File: src/rtl/host_read_dma.sv
// Cache-line read engine: issues CCI-P c0 reads for a contiguous host buffer
// and forwards returned lines downstream tagged with their line index.
module host_read_dma #(
   parameter int ADDR_W          = 42,
   parameter int LEN_W           = 16,
   parameter int MAX_OUTSTANDING = 64
) (
   input  logic              clk,
   input  logic              rst,
   input  logic              start,
   input  logic [ADDR_W-1:0] base_addr,
   input  logic [LEN_W-1:0]  num_lines,
   output logic              busy,
   output logic              done,
   output logic              req_valid,
   output logic [ADDR_W-1:0] req_addr,
   output logic [15:0]       req_mdata,
   input  logic              req_almfull,
   input  logic              rsp_valid,
   input  logic [15:0]       rsp_mdata,
   input  logic [511:0]      rsp_data,
   output logic              out_valid,
   output logic [LEN_W-1:0]  out_idx,
   output logic [511:0]      out_data
);

   localparam int OW = $clog2(MAX_OUTSTANDING) + 1;

   typedef enum logic [1:0] {
      IDLE,
      ISSUE,
      DRAIN,
      FIN
   } state_e;

   state_e            state_q;
   logic [ADDR_W-1:0] base_q;
   logic [LEN_W-1:0]  len_q;
   logic [LEN_W-1:0]  issue_cnt_q;
   logic [LEN_W-1:0]  rsp_cnt_q;
   logic [OW-1:0]     outst_q;

   logic              active;
   logic              issue_ok;
   logic              rsp_ok;
   logic              rsp_dec;
   logic [LEN_W-1:0]  issue_cnt_d;
   logic [LEN_W-1:0]  rsp_cnt_d;
   logic [OW-1:0]     outst_d;

   always_comb begin
      active   = (state_q == ISSUE) || (state_q == DRAIN);
      issue_ok = (state_q == ISSUE) && !req_almfull &&
                 (outst_q < OW'(MAX_OUTSTANDING)) &&
                 (issue_cnt_q < len_q);
      rsp_ok   = active && rsp_valid;
      // a response with nothing outstanding is forwarded but never underflows
      rsp_dec  = rsp_ok && (outst_q != '0);
      issue_cnt_d = issue_cnt_q + LEN_W'(issue_ok);
      rsp_cnt_d   = rsp_cnt_q + LEN_W'(rsp_ok);
      outst_d     = outst_q;
      if (issue_ok && !rsp_dec) begin
         outst_d = outst_q + OW'(1);
      end else if (!issue_ok && rsp_dec) begin
         outst_d = outst_q - OW'(1);
      end
   end

   always_ff @(posedge clk or posedge rst) begin
      if (rst) begin
         state_q     <= IDLE;
         base_q      <= '0;
         len_q       <= '0;
         issue_cnt_q <= '0;
         rsp_cnt_q   <= '0;
         outst_q     <= '0;
         busy        <= 1'b0;
         done        <= 1'b0;
         req_valid   <= 1'b0;
         req_addr    <= '0;
         req_mdata   <= '0;
         out_valid   <= 1'b0;
         out_idx     <= '0;
         out_data    <= '0;
      end else begin
         done      <= 1'b0;
         req_valid <= 1'b0;
         out_valid <= rsp_ok;
         if (rsp_ok) begin
            out_idx  <= rsp_mdata[LEN_W-1:0];
            out_data <= rsp_data;
         end
         unique case (state_q)
            IDLE: begin
               if (start) begin
                  base_q      <= base_addr;
                  len_q       <= num_lines;
                  issue_cnt_q <= '0;
                  rsp_cnt_q   <= '0;
                  outst_q     <= '0;
                  busy        <= 1'b1;
                  state_q     <= (num_lines != '0) ? ISSUE : FIN;
               end
            end
            ISSUE, DRAIN: begin
               if (issue_ok) begin
                  req_valid <= 1'b1;
                  req_addr  <= base_q + ADDR_W'(issue_cnt_q);
                  req_mdata <= 16'(issue_cnt_q);
               end
               issue_cnt_q <= issue_cnt_d;
               rsp_cnt_q   <= rsp_cnt_d;
               outst_q     <= outst_d;
               if (issue_cnt_d == len_q && rsp_cnt_d == len_q) begin
                  state_q <= FIN;
               end else if (issue_cnt_d == len_q) begin
                  state_q <= DRAIN;
               end
            end
            FIN: begin
               done    <= 1'b1;
               busy    <= 1'b0;
               state_q <= IDLE;
            end
            default: state_q <= IDLE;
         endcase
      end
   end

endmodule

File: config.mk
export PLATFORM = asap7
export DESIGN_NAME = host_read_dma
export DESIGN_NICKNAME = d
export VERILOG_FILES = /design/src/rtl/host_read_dma.sv
export SDC_FILE = /design/constraint.sdc
export NUM_CORES = 1
export LEC_CHECK = 0
export BUFFER_PORTS_ARGS = -buffer_cell BUFx2_ASAP7_75t_R
export CORE_AREA = 1 1 39.4 39.6
export CORNER = BC
export DETAILED_ROUTE_END_ITERATION = 10
export DIE_AREA = 0 0 40.4 40.6
export GPL_TIMING_DRIVEN = 0
export PLACE_DENSITY = 0.6
export SLEW_MARGIN = 10
export SYNTH_ARGS = -nofsm -noshare
export SYNTH_HDL_FRONTEND = slang
export SYNTH_SLANG_ARGS = --single-unit
File: constraint.sdc
# times in ps, capacitances in fF
create_clock -name clk -period 2290 [get_ports clk]
set_input_delay 458 -clock clk [delete_from_list [all_inputs] [get_ports clk]]
set_output_delay 458 -clock clk [all_outputs]
set_load 1 [all_outputs]
# Word level (Yosys, flattened, before mapping)
# Cells that the tools add are included.
# classes
n_addsub	5
n_reduce_logical	24
magnitude_cmp	2
n_mux	17
n_eq_ne	8
# ops
op	n
16-bit one-hot mux with 2 select lines	2
42-bit by 16-bit adder with 42-bit output	1
16-bit by 1-bit adder with 16-bit output	2
16-bit equality test	2
7-bit 2-to-1 mux	3
16-bit less-than comparator	1
16-bit 2-to-1 mux	1
16-bit nonzero test	1
7-bit one-hot mux with 2 select lines	1
2-bit AND reduction	5
1-bit logical AND	8
2-bit 2-to-1 mux	4
7-bit by 1-bit adder with 7-bit output (second input constant)	1
7-bit less-than comparator (second input constant)	1
7-bit nonzero test	1
7-bit by 1-bit subtractor with 7-bit output (second input constant)	1
3-bit != test (second input constant)	2
2-bit one-hot mux with 3 select lines	1
2-bit equality test (second input constant)	2
1-bit 2-to-1 mux	4
2-bit nonzero test	2
1-bit zero test	3
3-bit AND reduction	1
2-bit by 1-bit equality test with 1-bit output (second input constant)	1
5 further kinds	5
# totals
in_bits	591
elab_cells	70
reg_bits	689
output_inout_bits	590

# Longest topological paths before layout
# Gate-level depths: netlist of the first run.
# depth
ltp_word	9
ltp_mapped	17
mapped_depth_nobuf	15

# Least setup slack after synthesis of the first run
# Ideal clock, no wire load.
# synth_timing
kind	input to register
from	in rsp_valid
to	reg state_q[0]
slack_ps	1536.7
setup_time_ps	14.6
arrival_ps	738.7
path_stages	11
required_time_ps	2275.4
path_buffers	1
cell_sequence	INVx1 OR2x2 OR5x1 BUFx3 OR5x1 OR3x2 OR3x2 OR3x2 XNOR2x1 AND4x1 AO21x2
# synth_via
elab_chain_len	6
elab_cells_between_ends	8
classes_between	add/sub: 1; eq/ne: 2; mux: 2; reduce/logical: 3
# synth_lines
element	line_no	rtl
start, declared	19	input logic rsp_valid,
1-bit logical AND (*)	56	rsp_ok = active && rsp_valid;
16-bit by 1-bit adder with 16-bit output (*)	60	rsp_cnt_d = rsp_cnt_q + LEN_W'(rsp_ok);
16-bit equality test (*)	114	if (issue_cnt_d == len_q && rsp_cnt_d == len_q) begin
1-bit logical AND (*)	114	
2-bit 2-to-1 mux / 3-bit != test (equally long branches)	n/a	
2-bit one-hot mux with 3 select lines / 2-bit AND reduction (equally long branches)	n/a	
end signal, assigned	102	state_q <= (num_lines != '0) ? ISSUE : FIN;
end, declared	36	state_e state_q;
# Mark *: on every way between the ends. The rest lies on a longest branch, timed or not.
# A chain may end at the register's enable or synchronous reset.

# Final worst setup path of the first run
# Same ends and word-level chain as after synthesis.

==> results.tsv, run 1 <==
metric	value	unit
Layout area overhead	30.79	%
Die Ht	40.60	um
final hold violations	0	
vias in the first global route	34520	
fmax	1356	MHz
Antenna Nets Post-Route	0	
Clock transition at path regs	14	ps
CP Capture Type	flop	
area of the multi-input gates	176.7	sq um
Final Cycle Share	32.21	%
root buffer cell	BUFx8	
Fillers	7803	
I/O Buffers	1180	
#FFs+latches synth	689	
mapped cell area	484.0	sq um
Hold Path End	req_mdata[0]	
Synth top area share	53.96	%
CP max FO	9	
RSZ-0062 raised after global routing	no	
via/cell ratio	7.118	
wire per inst	3.179	um
Syn Area/Cell	0.1453	sq um
status	completed	
ys flop type	DFFASRHQNx1	
Post-DP HPWL	14860	um
Least-Margin Pin Slew	125.9	ps
leakage	0.3321	uW
WP data arrival	796	ps
vias	40160	
first-pass GRT wire length	24380	um
CTS buffer count	40	
Yosys cell types	46	
asr flop ratio synth	100.0	%
GRT Residual Overflow	0	
post-route cell area	633.0	sq um
# nets final	5849	
Yosys warning total	1	
Seq/Total Area, Yosys	53.96	%
Final Max Slew Viols	0	
1st-iter DRT viols	662	
Num Clock Sinks	689	
worst-path cell chain	BUFx2, INVx1, OR2x2, OR5x1, BUFx3, OR5x1, OR3x2, OR3x2, OR3x2, XNOR2x1, AND4x1, AO21x2	
non-filler cells, final	5642	
worst ir drop on vdd	0.7842	mV
drt first pass iters	4	
number of cell rows	142	
Clock Latency Late Sink	80	ps
cts hold-fix bufs	0	
hold path depth	1	
fin crit period	737.5	ps
H-tree Lvls	2	
final WL	17940	um
commonest non-fill, non-tap cell in the layout	BUFx2	
PwrDens	1713	nW/um^2
crit path kind	input pin to flop	
CTS tree	built	
Clock Path Buffers	3	
Worst path most repeated cell	OR3x2	
GRT Util Overall	12.57	%
Critical Path Start Type	input pin	
Initial Utilization	32.93	%
Power Total	1084	uW
Max-Cap Viols	0	
Horiz. Die Dim	40.40	um
RR Startpoint	issue_cnt_q[15]	
Hold Path Origin	req_mdata[0]	
share of layout cells above drive strength 1	44.87	%
skew final	9.695	ps
# DRC	0	
Synth area leaders	DFFASRHQNx1 (54%), OA21x2 (14%), OR3x1 (11%)	
CP Data Required Time	2348	ps
Cell Area, Placed	615.4	sq um
register area	261.2	sq um
R2R setup slack	1892	ps
Die Area	1640	sq um
GP Congestion	0.6350	
# Post-CTS Setup Buffers	0	
post-synthesis cell count	3331	
Worst R2R Path Depth	15	
Core ar.	1470	sq um
ant diodes	0	
largest net degree at the start of global routing	55	
Final setup viols	0	
Hold Path Class	flop to flop	
R2R Path End	outst_q[5]	
Resize count post-CTS	0	
most frequent cells in the layout	BUFx2 (1,408), DFFASRHQNx1 (689), TIEHIx1 (689), OA21x2 (642), INVx1 (639)	
Max-slew headroom	60.66	%
slowest cell delay on critical path	48	ps
slowest cell on the critical path	OR5x1	
IO Count	1181	
leading area contributor after synthesis	DFFASRHQNx1	
DP Cell Count	5570	
[worst max-delay path, delay by kind of cell]
kind	cells	cell delay, ps
compound gates	1	16
xor+xnor	1	11
buf+inv	3	65
simple gates	7	240
[how the worst max path moves through the flow]
stage          startpoint             to  slack, ps
2_1_floorplan         rst      base_q[0]        502
3_3_place_gp          rst  out_data[498]        -14
3_5_place_dp    rsp_valid     state_q[0]       1472
4_1_cts         rsp_valid     state_q[0]       1552
5_1_grt         rsp_valid     state_q[0]       1543
6_report        rsp_valid     state_q[0]       1552
[logic make-up (layout without fill, tap and decap cells)]
family                   after synthesis  in the layout  share of synthesized area, %
buffers and inverters                882           2149                         9.516
flip-flops                           689            689                         53.96
AO/OA/AOI/OAI                        794            794                         17.14
adder cells (fa/ha/maj)               13             13                        0.3826
other                                  1            689                      0.009037
XOR/XNOR                              99             99                         3.295
AND/OR/NAND/NOR                      853            853                         15.70
[cell type report]
cell class | count | area share (%)
tie | 689 | 4.761
sequential | 689 | 41.26
inverter | 642 | 4.445
clock inverter | 15 | 0.3040
buffer | 240 | 2.835
multi-input combinational | 1759 | 27.92
tap | 356 | 1.640
clock buffer | 57 | 2.490
timing repair buffer | 1195 | 14.35
[cells in the mapped netlist (6+ instances only)]
master / number
AND2x2: 48
AND3x1: 19
AND4x1: 7
AO21x1: 73
AO22x1: 6
AOI21x1: 7
BUFx2: 227
BUFx3: 7
DFFASRHQNx1: 689
INVx1: 640
MAJx2: 11
NAND2x1: 93
NOR2x1: 13
OA211x2: 16
OA21x2: 642
OAI21x1: 18
OR2x2: 26
OR3x1: 597
OR4x1: 27
OR5x1: 10
XNOR2x2: 55
XOR2x2: 39
[routing by layer]
layer | global-route usage, % | up-vias | routed length [um]
M1 | - | 13890 | -
M2 | 24.82 | 22230 | 5593
M3 | 23.73 | 3237 | 7920
M4 | 8.617 | 798 | 3112
M5 | 5.322 | 6 | 1310
M6 | 0 | 0 | 0
M7 | 0 | - | 0
[through the flow]
step | util, % | worst slack, ps | hold WS (ps) | TNS (ps)
finish | 43.07 | 1552 | 40.11 | 0
global route | 43.07 | 1543 | 41.06 | 0
CTS | 43.07 | 1552 | 39.57 | 0
detailed placement | 41.86 | 1472 | 39.39 | 0
global placement | 41.53 | -13.89 | 38.78 | -518.4
floorplan | - | 501.6 | 37.30 | 0
[power breakdown]
| part | switching (uW) | internal (uW) |
|---|---|---|
| sequential | 22.4 | 422 |
| clock | 174 | 200 |
| combinational | 126 | 139 |
[state kept, by name (all words and copies together) (netlist names)]
name / flops
out_idx: 16
req_addr: 42
issue_cnt_q: 16
done: 1
busy: 1
out_valid: 1
out_data: 512
rsp_cnt_q: 16
base_q: 42
req_mdata: 16
len_q: 16
outst_q: 7
req_valid: 1
state_q: 2
Note: power is estimated with default switching activity, not from simulation.
==> run 2: changes to the inputs <==
Settings changed: ABC_AREA set to 1, CORE_AREA 1 1 39.4 39.6 to 1 1 39.8 40, DIE_AREA 0 0 40.4 40.6 to 0 0 40.8 41.
Clock period 2290 ps to 656 ps, I/O delays scaled along.
==> results.tsv, run 2 <==
metric	value	unit	change
status	complete, but fails checks		
failing checks	max-slew violations		
commonest non-fill, non-tap cell in the layout	BUFx2		
Yosys cell types	39		-15%
share of layout cells above drive strength 1	30.33	%	-15 points
Antenna Nets Post-Route	0		unchanged
Hold Path Class	flop to flop		
worst setup path endpoint	out_data[365]		
Die Area	1673	sq um	+2.0%
final WL	18420	um	+2.7%
ys flop type	DFFASRHQNx1		
H-tree Lvls	2		unchanged
Final Max Slew Viols	59		+59
skew final	11.64	ps	+1.941 ps
Num Clock Sinks	689		unchanged
top post-synthesis cells by count	INVx1 (708), DFFASRHQNx1 (689), NOR2x1 (688)		
CTS buffer count	40		unchanged
cts hold-fix bufs	0		unchanged
Clock Path Buffers	3		unchanged
RR Startpoint	issue_cnt_q[12]		
Seq/Total Area, Yosys	55.07	%	+1.1 points
largest family of logic cells by synthesized area	simple AND/OR/NAND/NOR gates		
DP Cell Count	5556		-0.25%
via/cell ratio	6.773		-4.9%
I/O Buffers	1180		unchanged
ant diodes	0		unchanged
CP Launch Point	rst		
R2R setup slack	279	ps	-1613 ps
CP max FO	130		+121
GRT Residual Overflow	0		unchanged
CTS tree	built		
wire per inst	3.272	um	+2.9%
GRT Util Overall	12.67	%	+0.10 points
# Post-CTS Setup Buffers	0		unchanged
setup tns final	0	ps	unchanged
leading area contributor after synthesis	DFFASRHQNx1		
post-route cell area	622.4	sq um	-1.7%
Final Cycle Share	62.43	%	
max FFs per register	512		unchanged
Die Ht	41	um	+0.99%
non-filler cells, final	5629		-0.23%
GP Congestion	0.6861		+8.0%
drt first pass iters	4		unchanged
worst ir drop on vdd	2.201	mV	+180%
post-synthesis xor/xnor area fraction	3.563	%	+0.27 points
CP Data Required Time	751	ps	-1597 ps
Initial Utilization	31.46	%	-1.5 points
Least-Margin Pin Slew	371.8	ps	+245.9 ps
Max-Cap Viols	0		unchanged
Yosys warning total	1		unchanged
Max-slew headroom	-16.19	%	-77 points
Core Util, Final	41.29	%	-1.8 points
Syn Area/Cell	0.1428	sq um	-1.7%
M2 wire length	5840	um	+4.4%
Cell Area, Placed	603.4	sq um	-1.9%
most frequent cells in the layout	BUFx2 (1,338), INVx1 (707), DFFASRHQNx1 (689), TIEHIx1 (689), NOR2x1 (688)		
root buffer cell	BUFx8		
IO Count	1181		unchanged
#FFs+latches synth	689		unchanged
vias in the first global route	33360		-3.4%
Worst R2R Path Depth	15		unchanged
asr flop ratio synth	100.0	%	unchanged
mapped cell area	474.2	sq um	-2.0%
most flop-heavy register	out_data		
Core ar.	1507	sq um	+2.6%
Synth top area share	55.07	%	+1.1 points
leakage	0.2920	uW	-12%
most common cell in the netlist	INVx1		
WP data arrival	505	ps	-291 ps
biggest registers after layout	out_data x512, base_q x42, req_addr x42		
# nets final	5833		-0.27%
PwrDens	5680	nW/um^2	+230%
Synth area leaders	DFFASRHQNx1 (55%), NOR2x1 (13%), AO21x1 (12%)		
Post-DP HPWL	15340	um	+3.2%
1st-iter DRT viols	801		+21%
Compound-Gate Fraction of Synth Area	14.95	%	-2.2 points
number of cell rows	144		+1.4%
Layout area overhead	31.24	%	
Detail Route M4 WL	2822	um	-9.3%
post-synthesis cell count	3321		-0.30%
first-pass GRT wire length	24550	um	+0.70%
final hold violations	0		unchanged
crit path kind	input pin to async pin		
Clock transition at path regs	14	ps	about the same
Critical Path Start Type	input pin		
fmax	2442	MHz	
fin crit period	409.6	ps	
largest net degree at the start of global routing	131		+140%
routed wire length on M3	7663	um	-3.2%
Final setup viols	0		unchanged
Resize count post-CTS	0		unchanged
# DRC	0		unchanged
adder-cell area share of the yosys netlist	0.3904	%	+0.0079 points
RSZ-0062 raised after global routing	no		
vias	38120		-5.1%
simple-gate share of the synthesized area	16.85	%	+1.1 points
Horiz. Die Dim	40.80	um	+0.99%
Clock Latency Late Sink	82	ps	+2 ps
CP Capture Type	async pin		
hold path depth	1		unchanged
R2R Path End	state_q[0]		
==> run 2: changes by cell type in the layout (fill, tap and decap cells not counted), sizes merged, moves of 19 or more <==
cell   change
NAND3     +23
INV       +62
NOR2     +683
BUF       -81
NAND2     -29
AND2      -19
OR2       -21
XNOR2     -37
AO21     +586
OR4       -24
XOR2      +43
OR3      -600
OA21     -633
==> run 2: cell families after synthesis <==
family | after synthesis
buf+inv | 875
simple gates | 869
compound gates | 769
flops | 689
xor+xnor | 105
fa+ha+maj | 13
other cells | 1
==> run 2: area by class of cell <==
class	count	area, sq um
tie	689	30.14
buffer	163	12.26
clock inverter	11	2.479
timing repair buffer	1189	89.61
fill	7845	885.1
clock buffer	59	15.29
tap	361	10.53
sequential	689	261.2
multi-input combinational	1756	169.5
inverter	712	31.36
==> run 2: how the worst min path moves through the flow <==
stage / startpoint / endpoint / slack [ps]
floorplan: busy / busy / 37
global placement: busy / busy / 38
detailed placement: busy / busy / 39
CTS: busy / busy / 39
global route: busy / busy / 40
finish: busy / busy / 39
==> run 2: critical path: stages <==
cell,delay (ps)
BUFx2,19
INVx11,16
BUFx24,31
BUFx24,49
BUFx16f,22
BUFx16f,37
==> run 2: power by group <==
group	switching, uW	internal, uW	total (uW)
registers	106	1390	1500
clock network	607	667	1270
logic	387	374	761
==> run 2: layer usage <==
layer	vias to the layer above	share of wire [%]	global-route usage, %
M1	13200	-	-
M2	20730	32	25.49
M3	3274	42	22.68
M4	918	15	7.247
M5	6	11	7.933
M6	0	0.0054	0.007414
M7	-	0	0
==> run 2: stage by stage <==
step | power, uW | hold slack [ps] | setup slack (ps)
floorplan | 1987 | 37.10 | 85.26
global placement | 2311 | 38.18 | -169.1
detailed placement | 2282 | 38.85 | 243.4
CTS | 3541 | 39.08 | 276.8
global route | 3633 | 39.92 | 259.4
finish | 3535 | 38.73 | 246.5
==> run 3: changes to the inputs <==
Clock period 656 ps to 370 ps, I/O delays scaled along.
==> results.tsv, run 3 (same netlist as run 2, synthesis figures left out) <==
metric	value	unit	change
Core ar.	1507	sq um	unchanged
vias in the first global route	34520		+3.5%
root buffer cell	BUFx8		
Least-Margin Pin Slew	324.4	ps	-47.42 ps
CP Data Required Time	437	ps	-315 ps
# DRC	0		unchanged
Detail Route M4 WL	2932	um	+3.9%
Fillers	7795		-0.64%
Die Area	1673	sq um	unchanged
largest net degree at the start of global routing	131		unchanged
first-pass GRT wire length	25400	um	+3.5%
status	complete, but fails checks		
vias	39690		+4.1%
CTS tree	built		
biggest registers after layout	out_data x512, base_q x42, req_addr x42		
Post-DP HPWL	15750	um	+2.6%
Max-Cap Viols	0		unchanged
Hold Path Class	input pin to flop		
setup tns final	0	ps	unchanged
GP Congestion	0.6932		+1.0%
number of cell rows	144		unchanged
via/cell ratio	6.728		-0.66%
IO Count	1181		unchanged
wire per inst	3.223	um	-1.5%
Antenna Nets Post-Route	0		unchanged
most frequent cells in the layout	BUFx2 (1,585), INVx1 (707), DFFASRHQNx1 (689), TIEHIx1 (689), NOR2x1 (688)		
CP max FO	8		-94%
Clock Path Buffers	3		unchanged
Initial Utilization	31.46	%	unchanged
Final setup viols	0		unchanged
Horiz. Die Dim	40.80	um	unchanged
Core Util, Final	42.62	%	+1.3 points
commonest non-fill, non-tap cell in the layout	BUFx2		
Flop pwr share	41.8	%	-0.6 points
skew final	10.01	ps	-1.630 ps
crit path kind	flop to flop		
GRT Util Overall	13.10	%	+0.43 points
leakage	0.3058	uW	+4.7%
# nets final	6100		+4.6%
Num Clock Sinks	689		unchanged
routed wire length on M3	7877	um	+2.8%
Comb pwr share	22.4	%	+0.9 points
Final Cycle Share	97.36	%	
Clock Latency Late Sink	79	ps	-3 ps
failing checks	max-slew violations		
Internal Power	4354	uW	+79%
DR top layer	M7		
PwrDens	9890	nW/um^2	+74%
max FFs per register	512		unchanged
ant diodes	0		unchanged
Min Hold Slack	5.027	ps	-33.70 ps
Critical Path Start Type	flop		
register area	261.2	sq um	unchanged
drt first pass iters	4		unchanged
area of the multi-input gates	169.5	sq um	unchanged
H-tree Lvls	2		unchanged
CTS buffer count	39		-2.5%
WP data arrival	427	ps	-78 ps
RSZ-0062 raised after global routing	no		
Layout area overhead	35.47	%	
Clock transition at path regs	20	ps	+6 ps
Final Max Slew Viols	13		-78%
I/O Buffers	1180		unchanged
final WL	19010	um	+3.2%
CP Capture Type	flop		
Die Ht	41	um	unchanged
Sw Ratio	31.47	%	+0.36 points
Resize count post-CTS	0		unchanged
1st-iter DRT viols	763		-4.7%
M2 wire length	6055	um	+3.7%
fmax	2776	MHz	
Switch Pwr	2000	uW	+82%
fin crit period	360.2	ps	
GRT Residual Overflow	0		unchanged
share of layout cells above drive strength 1	33.73	%	+3.4 points
final hold violations	0		unchanged
most flop-heavy register	out_data		
Clk pwr share	35.8	%	-0.2 points
worst ir drop on vdd	4.224	mV	+92%
Max-slew headroom	-1.367	%	+15 points
## run 3: cell count changes in the layout (fill, tap and decap cells not counted), sizes merged
cell,before,now
BUF,1411,1673
INV,717,726
CKINVDC,6,5
## run 3: final timing paths
check                                start       endpoint  slack, ps  depth (start not counted)
min reg2reg                   req_addr[20]   req_addr[20]         40                          1
min                          rsp_data[298]  out_data[298]          5                          2
max reg2reg                issue_cnt_q[13]     state_q[0]         10                         17
max in group asynchronous              rst  out_data[144]        101                          5
max                        issue_cnt_q[13]     state_q[0]         10                         17
min in group asynchronous              rst  out_data[212]         24                          3
## run 3: power by group through the flow
stage / registers, uW / logic, uW / clock network (uW)
global placement: 2750 / 1330 / 0
detailed placement: 2710 / 1350 / 0
floorplan: 2710 / 798 / 0
finish: 2660 / 1420 / 2270
global route: 2670 / 1490 / 2370
CTS: 2660 / 1410 / 2290
## run 3: what timing repair did
action | CTS | global route
setup buffers | 3 | 12
hold buffers | 228 | 25
pin swaps | 1 | 1
gates cloned | 0 | 0
hold endpoints to repair | 229 | 25
endpoints found under the setup margin | 3 | 5
## run 3: critical path: stages, from the launching register on
cell and delay, ps:
DFFASRHQNx1 40, BUFx3 22, INVx2 16, AOI22x1 15, OA21x2 20, AND3x1 21
OAI21x1 27, NAND3x2 26, BUFx6f 19, NOR2x2 13, NAND2x1 19, XNOR2x2 29
NAND3x1 15, NOR2x1 15, NAND2x2 14, NOR2x2 12, OAI21x1 11, OAI21x1 7
## run 3: area by class of cell
type                            count  area share (%)
Buffer                            163           1.909
Clock buffer                       53           2.303
Clock inverter                     19          0.4335
Inverter                          712           4.915
Multi-Input combinational cell   1756           26.39
Sequential cell                   689           40.65
Tap cell                          361           1.638
Tie cell                          689           4.691
Timing Repair Buffer             1457           17.07
## run 3: through the flow
stage          cells  total power, uW  area (sq um)  setup WS [ps]
2_1_floorplan   4009             3503         504.4          33.36
3_3_place_gp    5550             4077         600.9         -182.1
3_5_place_dp    5555             4051         603.4        -0.5596
4_1_cts         5858             6354         638.0         0.7331
5_1_grt         5899             6526         642.5          1.478
6_report        5899             6354         642.5          9.774
## run 3: routing by layer
layer | vias up | track usage, %
M7 | - | 0
M6 | 14 | 0.6265
M5 | 40 | 7.972
M4 | 923 | 7.188
M3 | 3479 | 23.17
M2 | 21500 | 26.83
M1 | 13730 | -
